**config.mk**
```make
export PLATFORM = asap7
export DESIGN_NAME = xadc_drp_responder
export DESIGN_NICKNAME = d
export VERILOG_FILES = /design/src/rtl/xadc_drp_responder.sv
export SDC_FILE = /design/constraint.sdc
export NUM_CORES = 1
export LEC_CHECK = 0
export ABC_AREA = 1
export BUFFER_PORTS_ARGS = -buffer_cell BUFx4_ASAP7_75t_R
export CAP_MARGIN = 20
export CORE_MARGIN = 1
export CORE_UTILIZATION = 53
export CORNER = WC
export CTS_CLUSTER_DIAMETER = 20
export DETAILED_ROUTE_END_ITERATION = 8
export GPL_TIMING_DRIVEN = 0
export HOLD_SLACK_MARGIN = 10.0
export PLACE_DENSITY = 0.71
export SYNTH_ARGS = -nofsm -noshare
export SYNTH_HDL_FRONTEND = slang
export SYNTH_SLANG_ARGS = --single-unit
```
**constraint.sdc**
```tcl
# times in ps, capacitances in fF
create_clock -name clk -period 480 [get_ports clk]
set_input_delay 24 -clock clk [delete_from_list [all_inputs] [get_ports clk]]
set_output_delay 24 -clock clk [all_outputs]
set_load 5 [all_outputs]
```
**src/rtl/xadc_drp_responder.sv**
```systemverilog
// xadc_drp_responder
//   Stand-in DRP target mimicking the XADC primitive for the VAUX6/VAUX7
//   conversion-result registers, plus three read/write config registers.
//   One transaction is outstanding at a time. drdy_out pulses a fixed
//   READ_LATENCY cycles after the accepted den_in.
//
// Ports
//   clk, reset          : single clock, synchronous active-high reset
//   daddr_in/den_in/dwe_in/di_in : DRP request (sampled with den_in)
//   do_out/drdy_out     : DRP read data and completion pulse (registered)
//   sample_x_in/_y_in   : 12-bit samples, loaded on sample_valid_in
//   busy_out            : transaction outstanding (incl. drdy cycle)
//   err_out             : sticky flag, den_in seen while busy
module xadc_drp_responder #(
  parameter int unsigned READ_LATENCY = 4
) (
  input  logic        clk,
  input  logic        reset,
  input  logic [6:0]  daddr_in,
  input  logic        den_in,
  input  logic        dwe_in,
  input  logic [15:0] di_in,
  output logic [15:0] do_out,
  output logic        drdy_out,
  input  logic [11:0] sample_x_in,
  input  logic [11:0] sample_y_in,
  input  logic        sample_valid_in,
  output logic        busy_out,
  output logic        err_out
);

  typedef enum logic [1:0] {S_IDLE, S_WAIT, S_DONE} state_t;

  state_t      state_q, state_d;
  logic [3:0]  cnt_q, cnt_d;
  logic [6:0]  addr_q;
  logic        we_q;
  logic [15:0] wdata_q;
  logic [15:0] rdata_q;
  logic [15:0] cfg_q [3];
  logic [11:0] res_x_q, res_y_q;
  logic [15:0] do_q;
  logic        drdy_q, busy_q, err_q;

  logic        go_done;
  logic [15:0] rd_mux;
  logic        fin_we;
  logic [6:0]  fin_addr;
  logic [15:0] fin_wdata, fin_rdata;

  // Read data from the registers as they stand this cycle, so a same-cycle
  // sample_valid_in update is not yet visible.
  always_comb begin
    rd_mux = '0;
    case (daddr_in)
      7'h16:   rd_mux = {res_x_q, 4'h0};
      7'h17:   rd_mux = {res_y_q, 4'h0};
      7'h3F:   rd_mux = {15'h0, err_q};
      7'h40:   rd_mux = cfg_q[0];
      7'h41:   rd_mux = cfg_q[1];
      7'h42:   rd_mux = cfg_q[2];
      default: rd_mux = '0;
    endcase
  end

  always_comb begin
    state_d = state_q;
    cnt_d   = cnt_q;
    go_done = 1'b0;
    case (state_q)
      S_IDLE: begin
        if (den_in) begin
          cnt_d = 4'(READ_LATENCY - 1);
          if (READ_LATENCY == 1) begin
            state_d = S_DONE;
            go_done = 1'b1;
          end else begin
            state_d = S_WAIT;
          end
        end
      end
      S_WAIT: begin
        // cnt==1 here means the next cycle is the drdy cycle.
        if (cnt_q == 4'd1) begin
          state_d = S_DONE;
          go_done = 1'b1;
        end else begin
          cnt_d = cnt_q - 4'd1;
        end
      end
      S_DONE:  state_d = S_IDLE;
      default: state_d = S_IDLE;
    endcase
  end

  // Completion is registered on the edge entering S_DONE. With a latency of
  // one that is the accepting edge itself, so the request comes straight
  // from the inputs instead of the capture registers.
  always_comb begin
    if (state_q == S_IDLE) begin
      fin_we    = dwe_in;
      fin_addr  = daddr_in;
      fin_wdata = di_in;
      fin_rdata = rd_mux;
    end else begin
      fin_we    = we_q;
      fin_addr  = addr_q;
      fin_wdata = wdata_q;
      fin_rdata = rdata_q;
    end
  end

  always_ff @(posedge clk) begin
    if (reset) begin
      state_q <= S_IDLE;
      cnt_q   <= '0;
      addr_q  <= '0;
      we_q    <= 1'b0;
      wdata_q <= '0;
      rdata_q <= '0;
      for (int unsigned i = 0; i < 3; i++) cfg_q[i] <= '0;
      res_x_q <= '0;
      res_y_q <= '0;
      do_q    <= '0;
      drdy_q  <= 1'b0;
      busy_q  <= 1'b0;
      err_q   <= 1'b0;
    end else begin
      state_q <= state_d;
      cnt_q   <= cnt_d;
      busy_q  <= (state_d != S_IDLE);
      drdy_q  <= go_done;

      if (sample_valid_in) begin
        res_x_q <= sample_x_in;
        res_y_q <= sample_y_in;
      end

      if (den_in && state_q == S_IDLE) begin
        addr_q  <= daddr_in;
        we_q    <= dwe_in;
        wdata_q <= di_in;
        rdata_q <= rd_mux;
      end

      if (den_in && state_q != S_IDLE) err_q <= 1'b1;

      if (go_done) begin
        if (fin_we) begin
          case (fin_addr)
            7'h40:   cfg_q[0] <= fin_wdata;
            7'h41:   cfg_q[1] <= fin_wdata;
            7'h42:   cfg_q[2] <= fin_wdata;
            default: ;
          endcase
        end else begin
          do_q <= fin_rdata;
        end
      end
    end
  end

  assign do_out   = do_q;
  assign drdy_out = drdy_q;
  assign busy_out = busy_q;
  assign err_out  = err_q;

endmodule

```
==> results of run 1 <==
[layout by cell type, fill, tap and decap left out, types with 3 or more instances in the layout]
| cell | n |
|---|---|
| AND3x1 | 23 |
| NOR2x2 | 3 |
| BUFx10 | 19 |
| NOR2x1 | 33 |
| INVx3 | 5 |
| OA211x2 | 14 |
| OR5x1 | 16 |
| OAI21x1 | 50 |
| AO21x1 | 59 |
| BUFx12f | 4 |
| NAND3x1 | 43 |
| AND2x2 | 5 |
| BUFx6f | 10 |
| NAND2x2 | 15 |
| BUFx4 | 71 |
| OAI22x1 | 13 |
| OA21x2 | 59 |
| INVx1 | 114 |
| DFFHQNx1 | 136 |
| AOI221x1 | 3 |
| BUFx2 | 186 |
| NAND2x1 | 98 |
| BUFx3 | 9 |
| AOI21x1 | 50 |
| INVx2 | 6 |
| INVx5 | 4 |
[layout make-up]
class / instances / share of cell area [%]
repair buffers: 207 / 13.3
inverters: 121 / 4.17
flip-flops and latches: 136 / 30.4
plain buffers: 70 / 5.00
clock inverters: 8 / 0.515
clock buffers: 24 / 3.59
multi-input cells: 489 / 40.7
well taps: 102 / 2.28
[cells in the mapped netlist]
library cell and instances:
NAND2x1 100, NOR2x1 34, NAND3x1 43, INVx1 115, BUFx2 56, AND2x2 5, BUFx12f 4, INVx5 1
OAI21x1 50, AO21x1 59, AOI221x1 3, OR5x1 16, BUFx3 8, OAI22x1 13, DFFHQNx1 136, AND4x1 1
OA21x2 59, NAND2x2 13, AOI21x1 50, OA211x2 14, NOR2x2 2, AND3x1 23, AND2x4 1, NOR3x2 1
INVx2 5, BUFx6f 2, OR4x1 2
[registers in the layout (all words and copies together), names as in the netlist]
register,flops
addr_q,7
cfg_q,48
res_y_q,12
do_out,16
we_q,1
wdata_q,16
state_q,1
rdata_q,16
drdy_out,1
busy_out,1
res_x_q,12
cnt_q,4
err_out,1
[report_power, final]
| group | switching (mW) | total [mW] | internal (mW) |
|---|---|---|---|
| clock | 0.107 | 0.271 | 0.164 |
| combinational | 0.0640 | 0.126 | 0.0608 |
| sequential | 0.00706 | 0.288 | 0.281 |
[worst paths after layout]
kind	start	end	slack [ps]	cells past startpoint
worst max-delay path	drdy_out	cfg_q[0][2]	7	11
worst min-delay path	daddr_in[3]	addr_q[3]	15	5
worst min register to register	addr_q[3]	addr_q[3]	82	1
worst max register to register	drdy_out	cfg_q[0][2]	7	11
[kinds of logic after synthesis]
group,after synthesis,share of synthesized area [%]
compound gates,248,25.9
simple gates,241,24.9
buf+inv,191,11.1
flops,136,38.1
[per-stage QoR]
step | power (mW) | hold slack [ps] | TNS (ps) | utilization [%]
2_1_floorplan | 0.380 | 41.1 | 0 | -
3_3_place_gp | 0.401 | 78.1 | -7.18 | 59.5
3_5_place_dp | 0.402 | 78.3 | -15.9 | 59.5
4_1_cts | 0.682 | 10.1 | 0 | 67.2
5_1_grt | 0.702 | 10.6 | -4.59 | 67.9
6_report | 0.685 | 14.8 | 0 | 67.9
[tightest hold or removal path, delay by kind of cell]
family	cells	cell delay (ps)
buf+inv	3	87
compound gates	2	47
[per-layer routing]
metal  share of wire (%)  GRT usage (%)  vias to the layer above
M1                     -              -                     3121
M2                    37           22.4                     4201
M3                    53           23.5                      325
M4                   7.2           2.53                       51
M5                   2.2           2.73                        0
M6                     0              0                        0
M7                     0              0                        -
[what timing repair did]
item | in CTS | in global routing
setup buffers | 1 | 9
hold endpoints to repair | 53 | 3
setup endpoints to repair | 35 | 42
pin swaps | 0 | 4
gates cloned | 0 | 1
gates resized for setup | 10 | 15
hold buffers | 123 | 3
==> results.txt, run 1 <==
----------------------------------------------------
[Drt]
  Detailed-routed wire length on M3 ... 1180 um
  M4 WL post-DR ... 158 um
  Total wirelength of the detailed-routed design ... 2200 um
  Wire length on M2 ... 816 um
  Number of optimization iterations in the first detailed-route pass ... 4
  Routed via count ... 7,698
  Number of remaining DRC errors ... 0
  Post-route antenna net violation count ... 0
  Detailed Route Iter0 Violations ... 99
  Vias/cell ... 6.65
  Wirelength per Cell ... 1.90 um

[Power and ir drop]
  Max rail drop VDD ... 2.59 mV
  Power density over cell area ... 5260 nW/um2
  Leakage dissipation ... 1670 nW

[Floorplanning]
  Floorplan die width ... 16.0 um
  I/O Pins ... 71
  Starting utilization of the core area ... 54.2%
  Die outline area ... 256 um2
  Vertical extent of the die ... 16.0 um
  Standard-cell rows ... 51
  Core outline area ... 192 um2

[Cells and area]
  Multi-input combinational cell area ... 53.0 um2
  Register area ... 39.7 um2
  Cell area after layout ... 130 um2
  Share of cells above drive strength 1 ... 39.2%
  # nets final ... 1,094
  Count of antenna diodes in the layout ... 0
  Layout-stage area growth over the synthesis result ... 25.2%
  Fin cells ... 1,157
  Fill cells ... 961

[Global routing]
  Number of global-route vias before repair ... 7,501
  Grt ovf ... 0
  First-pass GRT wire length ... 3530 um
  Pin count of the biggest net entering global routing ... 17
  Total Routing Usage GR ... 10.6%

[STA]
  Hold Fails Final Rpt ... 0
  Worst Tran Pin Value ... 190 ps
  Setup repair after global routing missed its margin ... yes
  Achievable frequency ... 2110 MHz
  Post-route clock period utilization ... 98.6%
  Final Max Tran Viols ... 0
  Setup violations, final ... 0
  Period minus WS final ... 473 ps
  Relative slew margins ... 40.6%
  Final worst-path setup slack ... 6.58 ps
  Setup clock skew after layout ... 7.73 ps

[Synth]
  Mapped cell area ... 104 um2
  Synthesized area per cell ... 0.128 um2
  Post-Syn Nets ... 868
  Post-Syn Instances ... 816
  Portion of synthesized cell area occupied by the leading cell type ... 38.1%
  Portion of the post-synthesis area used by sequential elements ... 38.1%
  Count of cell types in the netlist ... 27
  Largest area contributor in the synthesized netlist ... DFFHQNx1
  Yosys Warn Count ... 1
  Flip-flop and latch count after synthesis ... 136
  Top cells by area, synth ... DFFHQNx1 (38%), NAND2x1 (8.4%), NAND3x1 (6.6%)

[Clock network]
  Clock tree from TritonCTS ... built
  Clock-pin slew on the worst setup and hold paths ... 22 ps
  Number of levels the H-tree was split into ... 4
  Clock Tree Buf Depth ... 2
  CTS buffer count ... 17
  Clock sink count ... 136
  CTS Root Cell ... BUFx4
  Insertion delay to the later sink of the worst-skew pair ... 124 ps

[Setup path]
  Family of cells with the greatest summed delay on the critical path ... buffers and inverters
  Cell-by-cell trace of the critical path ... BUFx12f, NAND2x2, BUFx6f, AOI21x1, NOR2x1, INVx2, NOR2x2, AOI21x1, BUFx6f, BUFx6f, OAI21x1
  Element type at the critical path end ... flop
  Critical Path Fanout Max ... 10
  Critical path required time ... 579 ps
  Number of buffer and inverter stages on the critical path ... 5
  CP peak stage delay ... 91 ps
  Critical path arrival ... 572 ps
  Critical path start-end classification ... reg2reg
  Slowest cell on crit path ... DFFHQNx1
  CP dominant cell by count ... BUFx6f
  Critical path launch point type ... flop

[Placed design]
  Placed cell area ... 114 um2
  Number of buffer cells added on primary ports ... 70
  DP Wirelength ... 1630 um
  Placed Instances ... 988
  Final weighted congestion in routability-driven placement ... 0.608
  Pre-CTS worst setup slack ... -4.13 ps

[Run status]
  Outcome ... completed

[Flow run]
  Max-Cap Viols ... 0

[Worst hold path]
  Type of the worst min-delay path ... in2reg

----------------------------------------------------
No activity file was read; power rests on OpenSTA's default activity.
==> run 2, diff against run 1 <==
--- a/config.mk
+++ b/config.mk
@@ -5,7 +5,6 @@
 export SDC_FILE = /design/constraint.sdc
 export NUM_CORES = 1
 export LEC_CHECK = 0
-export ABC_AREA = 1
 export BUFFER_PORTS_ARGS = -buffer_cell BUFx4_ASAP7_75t_R
 export CAP_MARGIN = 20
 export CORE_MARGIN = 1
==> results.txt, run 2 <==
----------------------------------------------------
[Setup path]
  CP dominant cell by count ... BUFx3
  CP peak stage delay ... 99 ps (+9 ps)
  Critical path start-end classification ... reg2reg
  Critical Path Start ... cnt_q[0]
  Critical path arrival ... 570 ps (-2 ps)
  Element type at the critical path end ... flop
  Critical path launch point type ... flop
  Slowest cell on crit path ... DFFHQNx1
  Crit Reg-Reg Startpoint ... cnt_q[0]
  Critical Path Fanout Max ... 10 (unchanged)
  Critical path required time ... 582 ps (+3 ps)
  Cell-by-cell trace of the critical path ... INVx1, AND4x1, BUFx3, NAND3x1, BUFx3, NOR2x2, BUFx3, AO21x1

[Power and ir drop]
  Leakage dissipation ... 1500 nW (-10%)
  Max rail drop VDD ... 2.31 mV (-11%)
  Power density over cell area ... 6000 nW/um2 (+14%)
  Total power draw ... 0.698 mW (+1.9%)

[STA]
  Accumulated negative setup slack ... 0 ps (unchanged)
  Post-route clock period utilization ... 97.6% (-1.0 points)
  Relative slew margins ... 65.0% (+24 points)
  Setup repair after global routing missed its margin ... no
  Period minus WS final ... 468 ps (-4.98 ps)
  Hold Fails Final Rpt ... 0 (unchanged)
  Setup clock skew after layout ... 8.99 ps (+1.26 ps)
  Setup violations, final ... 0 (unchanged)
  Achievable frequency ... 2130 MHz (+1.1%)
  Final worst-path setup slack ... 11.6 ps (+4.98 ps)
  Worst Tran Pin Value ... 112 ps (-78.1 ps)
  Final Max Tran Viols ... 0 (unchanged)

[Synth]
  Top cells by area, synth ... DFFHQNx1 (42%), OA211x2 (14%), NAND2x1 (8.1%)
  Ys flop type ... DFFHQNx1
  Portion of the post-synthesis area used by sequential elements ... 41.9% (+3.8 points)
  Count of cell types in the netlist ... 28 (+3.7%)
  Yosys Warn Count ... 1 (unchanged)
  Most frequently used cell type in the post-synthesis netlist ... DFFHQNx1
  Synthesized area per cell ... 0.129 um2 (+1.2%)
  Mapped cell area ... 94.6 um2 (-9.1%)
  Flip-flop and latch count after synthesis ... 136 (unchanged)
  Most instantiated cells after synthesis ... DFFHQNx1 (136), OA211x2 (116), BUFx2 (94)
  Post-Syn Instances ... 733 (-10%)
  Portion of synthesized cell area occupied by the leading cell type ... 41.9% (+3.8 points)
  Largest area contributor in the synthesized netlist ... DFFHQNx1
  Post-Syn Nets ... 785 (-9.6%)
  Proportion of synthesized flip-flops having asynchronous set or reset ... 0% (unchanged)

[Cells and area]
  Multi-input combinational cell area ... 43.5 um2 (-18%)
  Commonest non-fill, non-tap cell in the layout ... BUFx2
  Register area ... 39.7 um2 (unchanged)
  Commonest cells after routing, fill and taps aside ... BUFx2 (181), DFFHQNx1 (136), OA211x2 (116)
  Register with the most flip-flops ... cfg_q
  Fill cells ... 935 (-2.7%)
  Count of antenna diodes in the layout ... 0 (unchanged)
  # nets final ... 955 (-13%)
  Max FFs per register ... 48 (unchanged)
  Share of cells above drive strength 1 ... 51.5% (+12 points)
  Layout-stage area growth over the synthesis result ... 22.9%

[Worst hold path]
  Type of the worst min-delay path ... in2reg
  Hold_sp ... sample_y_in[0]

[Drt]
  Wirelength per Cell ... 2.11 um (+11%)
  Number of optimization iterations in the first detailed-route pass ... 4 (unchanged)
  Detailed Route Iter0 Violations ... 184 (+86%)
  Post-route antenna net violation count ... 0 (unchanged)
  Number of remaining DRC errors ... 0 (unchanged)
  Vias/cell ... 7.22 (+8.5%)
  Routed via count ... 7,318 (-4.9%)
  Total wirelength of the detailed-routed design ... 2140 um (-2.8%)

[Clock network]
  Hold bufs inserted after CTS ... 53 (-57%)
  Clock tree from TritonCTS ... built
  Clock Tree Buf Depth ... 2 (unchanged)
  CTS buffer count ... 17 (unchanged)
  Clock sink count ... 136 (unchanged)
  Resized Gates After CTS ... 0 (-10)
  Number of levels the H-tree was split into ... 4 (unchanged)
  Post-CTS setup buffer count ... 0 (-1)
  Clock-pin slew on the worst setup and hold paths ... 23 ps (about the same)
  CTS Root Cell ... BUFx4
  Insertion delay to the later sink of the worst-skew pair ... 124 ps (about the same)

[Floorplanning]
  Core outline area ... 176 um2 (-8.4%)
  I/O Pins ... 71 (unchanged)
  Die outline area ... 236 um2 (-8.0%)
  Vertical extent of the die ... 15.4 um (-4.1%)
  Standard-cell rows ... 49 (-3.9%)
  Starting utilization of the core area ... 53.8% (-0.42 points)
  Floorplan die width ... 15.4 um (-4.1%)

[Global routing]
  Grt ovf ... 0 (unchanged)
  Pin count of the biggest net entering global routing ... 17 (unchanged)
  Number of global-route vias before repair ... 6,702 (-11%)
  Total Routing Usage GR ... 11.1% (+0.51 points)
  First-pass GRT wire length ... 3280 um (-6.9%)

[Flow run]
  Max-Cap Viols ... 0 (unchanged)

[Placed design]
  Final weighted congestion in routability-driven placement ... 0.585 (-3.8%)
  Number of buffer cells added on primary ports ... 68 (-2.9%)
  Pre-CTS worst setup slack ... 18.0 ps (+22.1 ps)
  DP Wirelength ... 1550 um (-4.9%)

[Run status]
  Outcome ... completed

----------------------------------------------------
[run 2: changes by cell type after synthesis, sizes merged, moves of 16 or more]
cell / delta
AOI21: -32
AND3: -18
OA211: +102
OAI21: -48
NAND2: -24
INV: -43
OR3: +34
NOR2: -32
OA21: -35
NAND3: -41
BUF: +37
AND2: +16
[run 2: layout make-up]
class | count | area share (%)
clock inverters | 2 | 0.125
multi-input cells | 412 | 37.4
plain buffers | 107 | 6.90
repair buffers | 151 | 11.2
clock buffers | 30 | 4.90
flip-flops and latches | 136 | 34.1
inverters | 78 | 2.95
well taps | 98 | 2.46
[run 2: through the flow]
stage | util, % | hold WS [ps] | cell area (um2) | instances
floorplan | - | 45.0 | 94.6 | 733
global placement | 59.4 | 48.1 | 104 | 899
detailed placement | 59.4 | 49.7 | 104 | 899
CTS | 64.9 | 10.9 | 114 | 984
global route | 66.2 | 10.1 | 116 | 1014
finish | 66.2 | 14.0 | 116 | 1014
[run 2: cell families after synthesis]
| kind of cell | share of synthesized area, % |
|---|---|
| AOI/OAI and AO/OA | 30.0 |
| xor gates and xnor gates | 0.170 |
| and+or+nand+nor | 15.8 |
| DFF | 41.9 |
| buffers and inverters | 12.1 |
[run 2: worst paths after layout]
check	to	slack (ps)	cells after the start
setup / recovery	cfg_q[0][26]	12	8
hold / removal	res_y_q[0]	14	4
setup reg to reg	cfg_q[0][26]	12	8
hold reg to reg	rdata_q[1]	85	1
[run 2: critical path, delay by kind of cell (launching register included)]
family,cells,cell delay [ps]
compound gates,1,35
buf+inv,4,179
simple gates,3,126
flops,1,99
[run 2: layer usage]
layer | vias up | routed length [um] | global-route usage (%)
M6 | 0 | 0 | 0
M7 | - | 0 | 0
M5 | 0 | 69 | 2.99
M2 | 3978 | 800 | 25.2
M4 | 75 | 200 | 3.00
M1 | 2846 | - | -
M3 | 419 | 1070 | 22.9
[run 2: report_power, final]
part | switching, mW | internal [mW] | total, mW
clock network | 0.101 | 0.191 | 0.292
registers | 0.0101 | 0.281 | 0.291
logic | 0.0555 | 0.0587 | 0.115
==> run 3, diff against run 2 <==
--- a/config.mk
+++ b/config.mk
@@ -5,8 +5,8 @@
 export SDC_FILE = /design/constraint.sdc
 export NUM_CORES = 1
 export LEC_CHECK = 0
+export ABC_AREA = 1
 export BUFFER_PORTS_ARGS = -buffer_cell BUFx4_ASAP7_75t_R
-export CAP_MARGIN = 20
 export CORE_MARGIN = 1
 export CORE_UTILIZATION = 53
 export CORNER = WC
@@ -14,7 +14,7 @@
 export DETAILED_ROUTE_END_ITERATION = 8
 export GPL_TIMING_DRIVEN = 0
 export HOLD_SLACK_MARGIN = 10.0
-export PLACE_DENSITY = 0.71
+export PLACE_DENSITY = 0.74
 export SYNTH_ARGS = -nofsm -noshare
 export SYNTH_HDL_FRONTEND = slang
 export SYNTH_SLANG_ARGS = --single-unit
==> results.txt, run 3 (synthesized netlist as in run 1, its figures left out) <==
----------------------------------------------------
[Run status]
  Outcome ... completed

[Cells and area]
  Layout-stage area growth over the synthesis result ... 27.7%
  Count of antenna diodes in the layout ... 0 (unchanged)
  Share of cells above drive strength 1 ... 40.1% (-11 points)
  Register with the most flip-flops ... cfg_q
  # nets final ... 1,109 (+16%)
  Max FFs per register ... 48 (unchanged)
  Commonest non-fill, non-tap cell in the layout ... BUFx2
  Fill cells ... 926 (-0.96%)
  Commonest cells after routing, fill and taps aside ... BUFx2 (189), DFFHQNx1 (136), INVx1 (114)

[STA]
  Post-route clock period utilization ... 97.9% (+0.26 points)
  Final worst-path setup slack ... 10.3 ps (-1.26 ps)
  Setup clock skew after layout ... 8.00 ps (-0.985 ps)
  Final Max Tran Viols ... 0 (unchanged)
  Worst Tran Pin Value ... 191 ps (+79.3 ps)
  Hold Fails Final Rpt ... 0 (unchanged)
  Achievable frequency ... 2130 MHz (-0.27%)
  Setup violations, final ... 0 (unchanged)
  Period minus WS final ... 470 ps (+1.26 ps)
  Setup repair after global routing missed its margin ... yes
  Relative slew margins ... 40.2% (-25 points)
  Accumulated negative setup slack ... 0 ps (unchanged)

[Drt]
  Post-route antenna net violation count ... 0 (unchanged)
  Vias/cell ... 6.55 (-9.2%)
  Number of optimization iterations in the first detailed-route pass ... 4 (unchanged)
  Total wirelength of the detailed-routed design ... 2250 um (+5.1%)
  Number of remaining DRC errors ... 0 (unchanged)
  Routed via count ... 7,677 (+4.9%)
  Detailed Route Iter0 Violations ... 84 (-54%)
  Wirelength per Cell ... 1.92 um (-9.1%)

[Setup path]
  Critical path arrival ... 567 ps (-3 ps)
  Critical path required time ... 578 ps (-4 ps)
  Critical Path Fanout Max ... 7 (-3)
  Element type at the critical path end ... flop
  Critical path start-end classification ... reg2reg
  Critical path launch point type ... flop

[Floorplanning]
  Core outline area ... 192 um2 (+9.2%)
  Floorplan die width ... 16.0 um (+4.2%)
  Standard-cell rows ... 51 (+4.1%)
  Starting utilization of the core area ... 54.2% (+0.42 points)
  Die outline area ... 256 um2 (+8.7%)
  I/O Pins ... 71 (unchanged)
  Vertical extent of the die ... 16.0 um (+4.2%)

[Global routing]
  First-pass GRT wire length ... 3590 um (+9.4%)
  Grt ovf ... 0 (unchanged)
  Number of global-route vias before repair ... 7,389 (+10%)
  Total Routing Usage GR ... 10.8% (-0.29 points)
  Pin count of the biggest net entering global routing ... 17 (unchanged)

[Clock network]
  Insertion delay to the later sink of the worst-skew pair ... 123 ps (about the same)
  Number of levels the H-tree was split into ... 4 (unchanged)
  Clock Tree Buf Depth ... 2 (unchanged)
  Clock-pin slew on the worst setup and hold paths ... 23 ps (about the same)
  CTS buffer count ... 17 (unchanged)
  Clock sink count ... 136 (unchanged)
  Clock tree from TritonCTS ... built
  CTS Root Cell ... BUFx4

[Placed design]
  Number of buffer cells added on primary ports ... 70 (+2.9%)
  DP Wirelength ... 1630 um (+5.3%)
  Final weighted congestion in routability-driven placement ... 0.597 (+1.9%)
  Pre-CTS worst setup slack ... -4.52 ps (-22.5 ps)

[Power and ir drop]
  Power density over cell area ... 5510 nW/um2 (-8.2%)
  Leakage dissipation ... 1720 nW (+15%)
  Max rail drop VDD ... 2.29 mV (-0.68%)

[Flow run]
  Max-Cap Viols ... 0 (unchanged)

[Worst hold path]
  Type of the worst min-delay path ... in2reg

----------------------------------------------------
[run 3: cell types whose count changed in the layout (fill, tap and decap cells not counted), moves of 17 or more]
| cell | before | now |
|---|---|---|
| AND3x1 | 5 | 23 |
| OR3x1 | 34 | 0 |
| AND2x2 | 22 | 5 |
| OAI21x1 | 2 | 50 |
| NOR2x1 | 2 | 33 |
| INVx1 | 77 | 114 |
| OA211x2 | 116 | 14 |
| NAND3x1 | 2 | 43 |
| OA21x2 | 24 | 59 |
| AOI21x1 | 18 | 50 |
[run 3: final timing paths]
| path | startpoint | cells past startpoint | slack, ps | endpoint |
|---|---|---|---|---|
| worst max-delay path | drdy_out | 12 | 10 | cfg_q[0][30] |
| worst min-delay path | reset | 4 | 14 | drdy_out |
| worst max register to register | drdy_out | 12 | 10 | cfg_q[0][30] |
| worst min register to register | addr_q[3] | 1 | 79 | addr_q[3] |
[run 3: final cells by class]
cell class | instances | area, um2 | share of cell area (%)
inverters | 121 | 5.44 | 4.09
flip-flops and latches | 136 | 39.7 | 29.8
plain buffers | 70 | 6.63 | 4.99
clock buffers | 23 | 5.53 | 4.16
multi-input cells | 489 | 53.0 | 39.9
repair buffers | 222 | 18.8 | 14.2
clock inverters | 9 | 0.802 | 0.604
well taps | 102 | 2.97 | 2.24
[run 3: layer usage]
metal | track usage, % | wire length [um] | vias to the layer above
M2 | 23.1 | 826 | 4122
M3 | 24.2 | 1220 | 362
M6 | 0 | 0 | 0
M4 | 2.56 | 169 | 42
M5 | 2.28 | 36 | 0
M1 | - | - | 3151
M7 | 0 | 0 | -
[run 3: metrics by stage]
stage | instances | util (%) | power, mW | hold WS, ps | instance area [um2]
after global placement | 988 | 59.5 | 0.401 | 78.2 | 114
after CTS | 1144 | 67.7 | 0.726 | 10.0 | 130
after global routing | 1172 | 69.3 | 0.749 | 10.3 | 133
final | 1172 | 69.3 | 0.733 | 13.9 | 133
after floorplan | 816 | - | 0.380 | 41.1 | 104
after detailed placement | 988 | 59.5 | 0.402 | 78.5 | 114
[run 3: worst max-delay path, stage by stage (launching register included)]
cell      delay [ps]
DFFHQNx1          91
BUFx12f           41
NAND2x2           27
NAND2x1           26
INVx1             26
NOR2x2            30
NAND2x2           27
NOR2x1            20
AOI21x1           39
BUFx6f            40
BUFx3             35
NAND2x1           21
OAI21x1           14
[run 3: timing repair]
action,4_1_cts,5_1_grt
setup endpoints to repair,41,44
pin swaps,0,6
gates resized for setup,13,17
hold buffers,122,4
hold endpoints to repair,55,4
setup buffers,2,20
cloned,0,4
[run 3: power by group]
part / internal, mW / switching (mW)
clock network: 0.201 / 0.114
logic: 0.0633 / 0.0649
registers: 0.280 / 0.00722
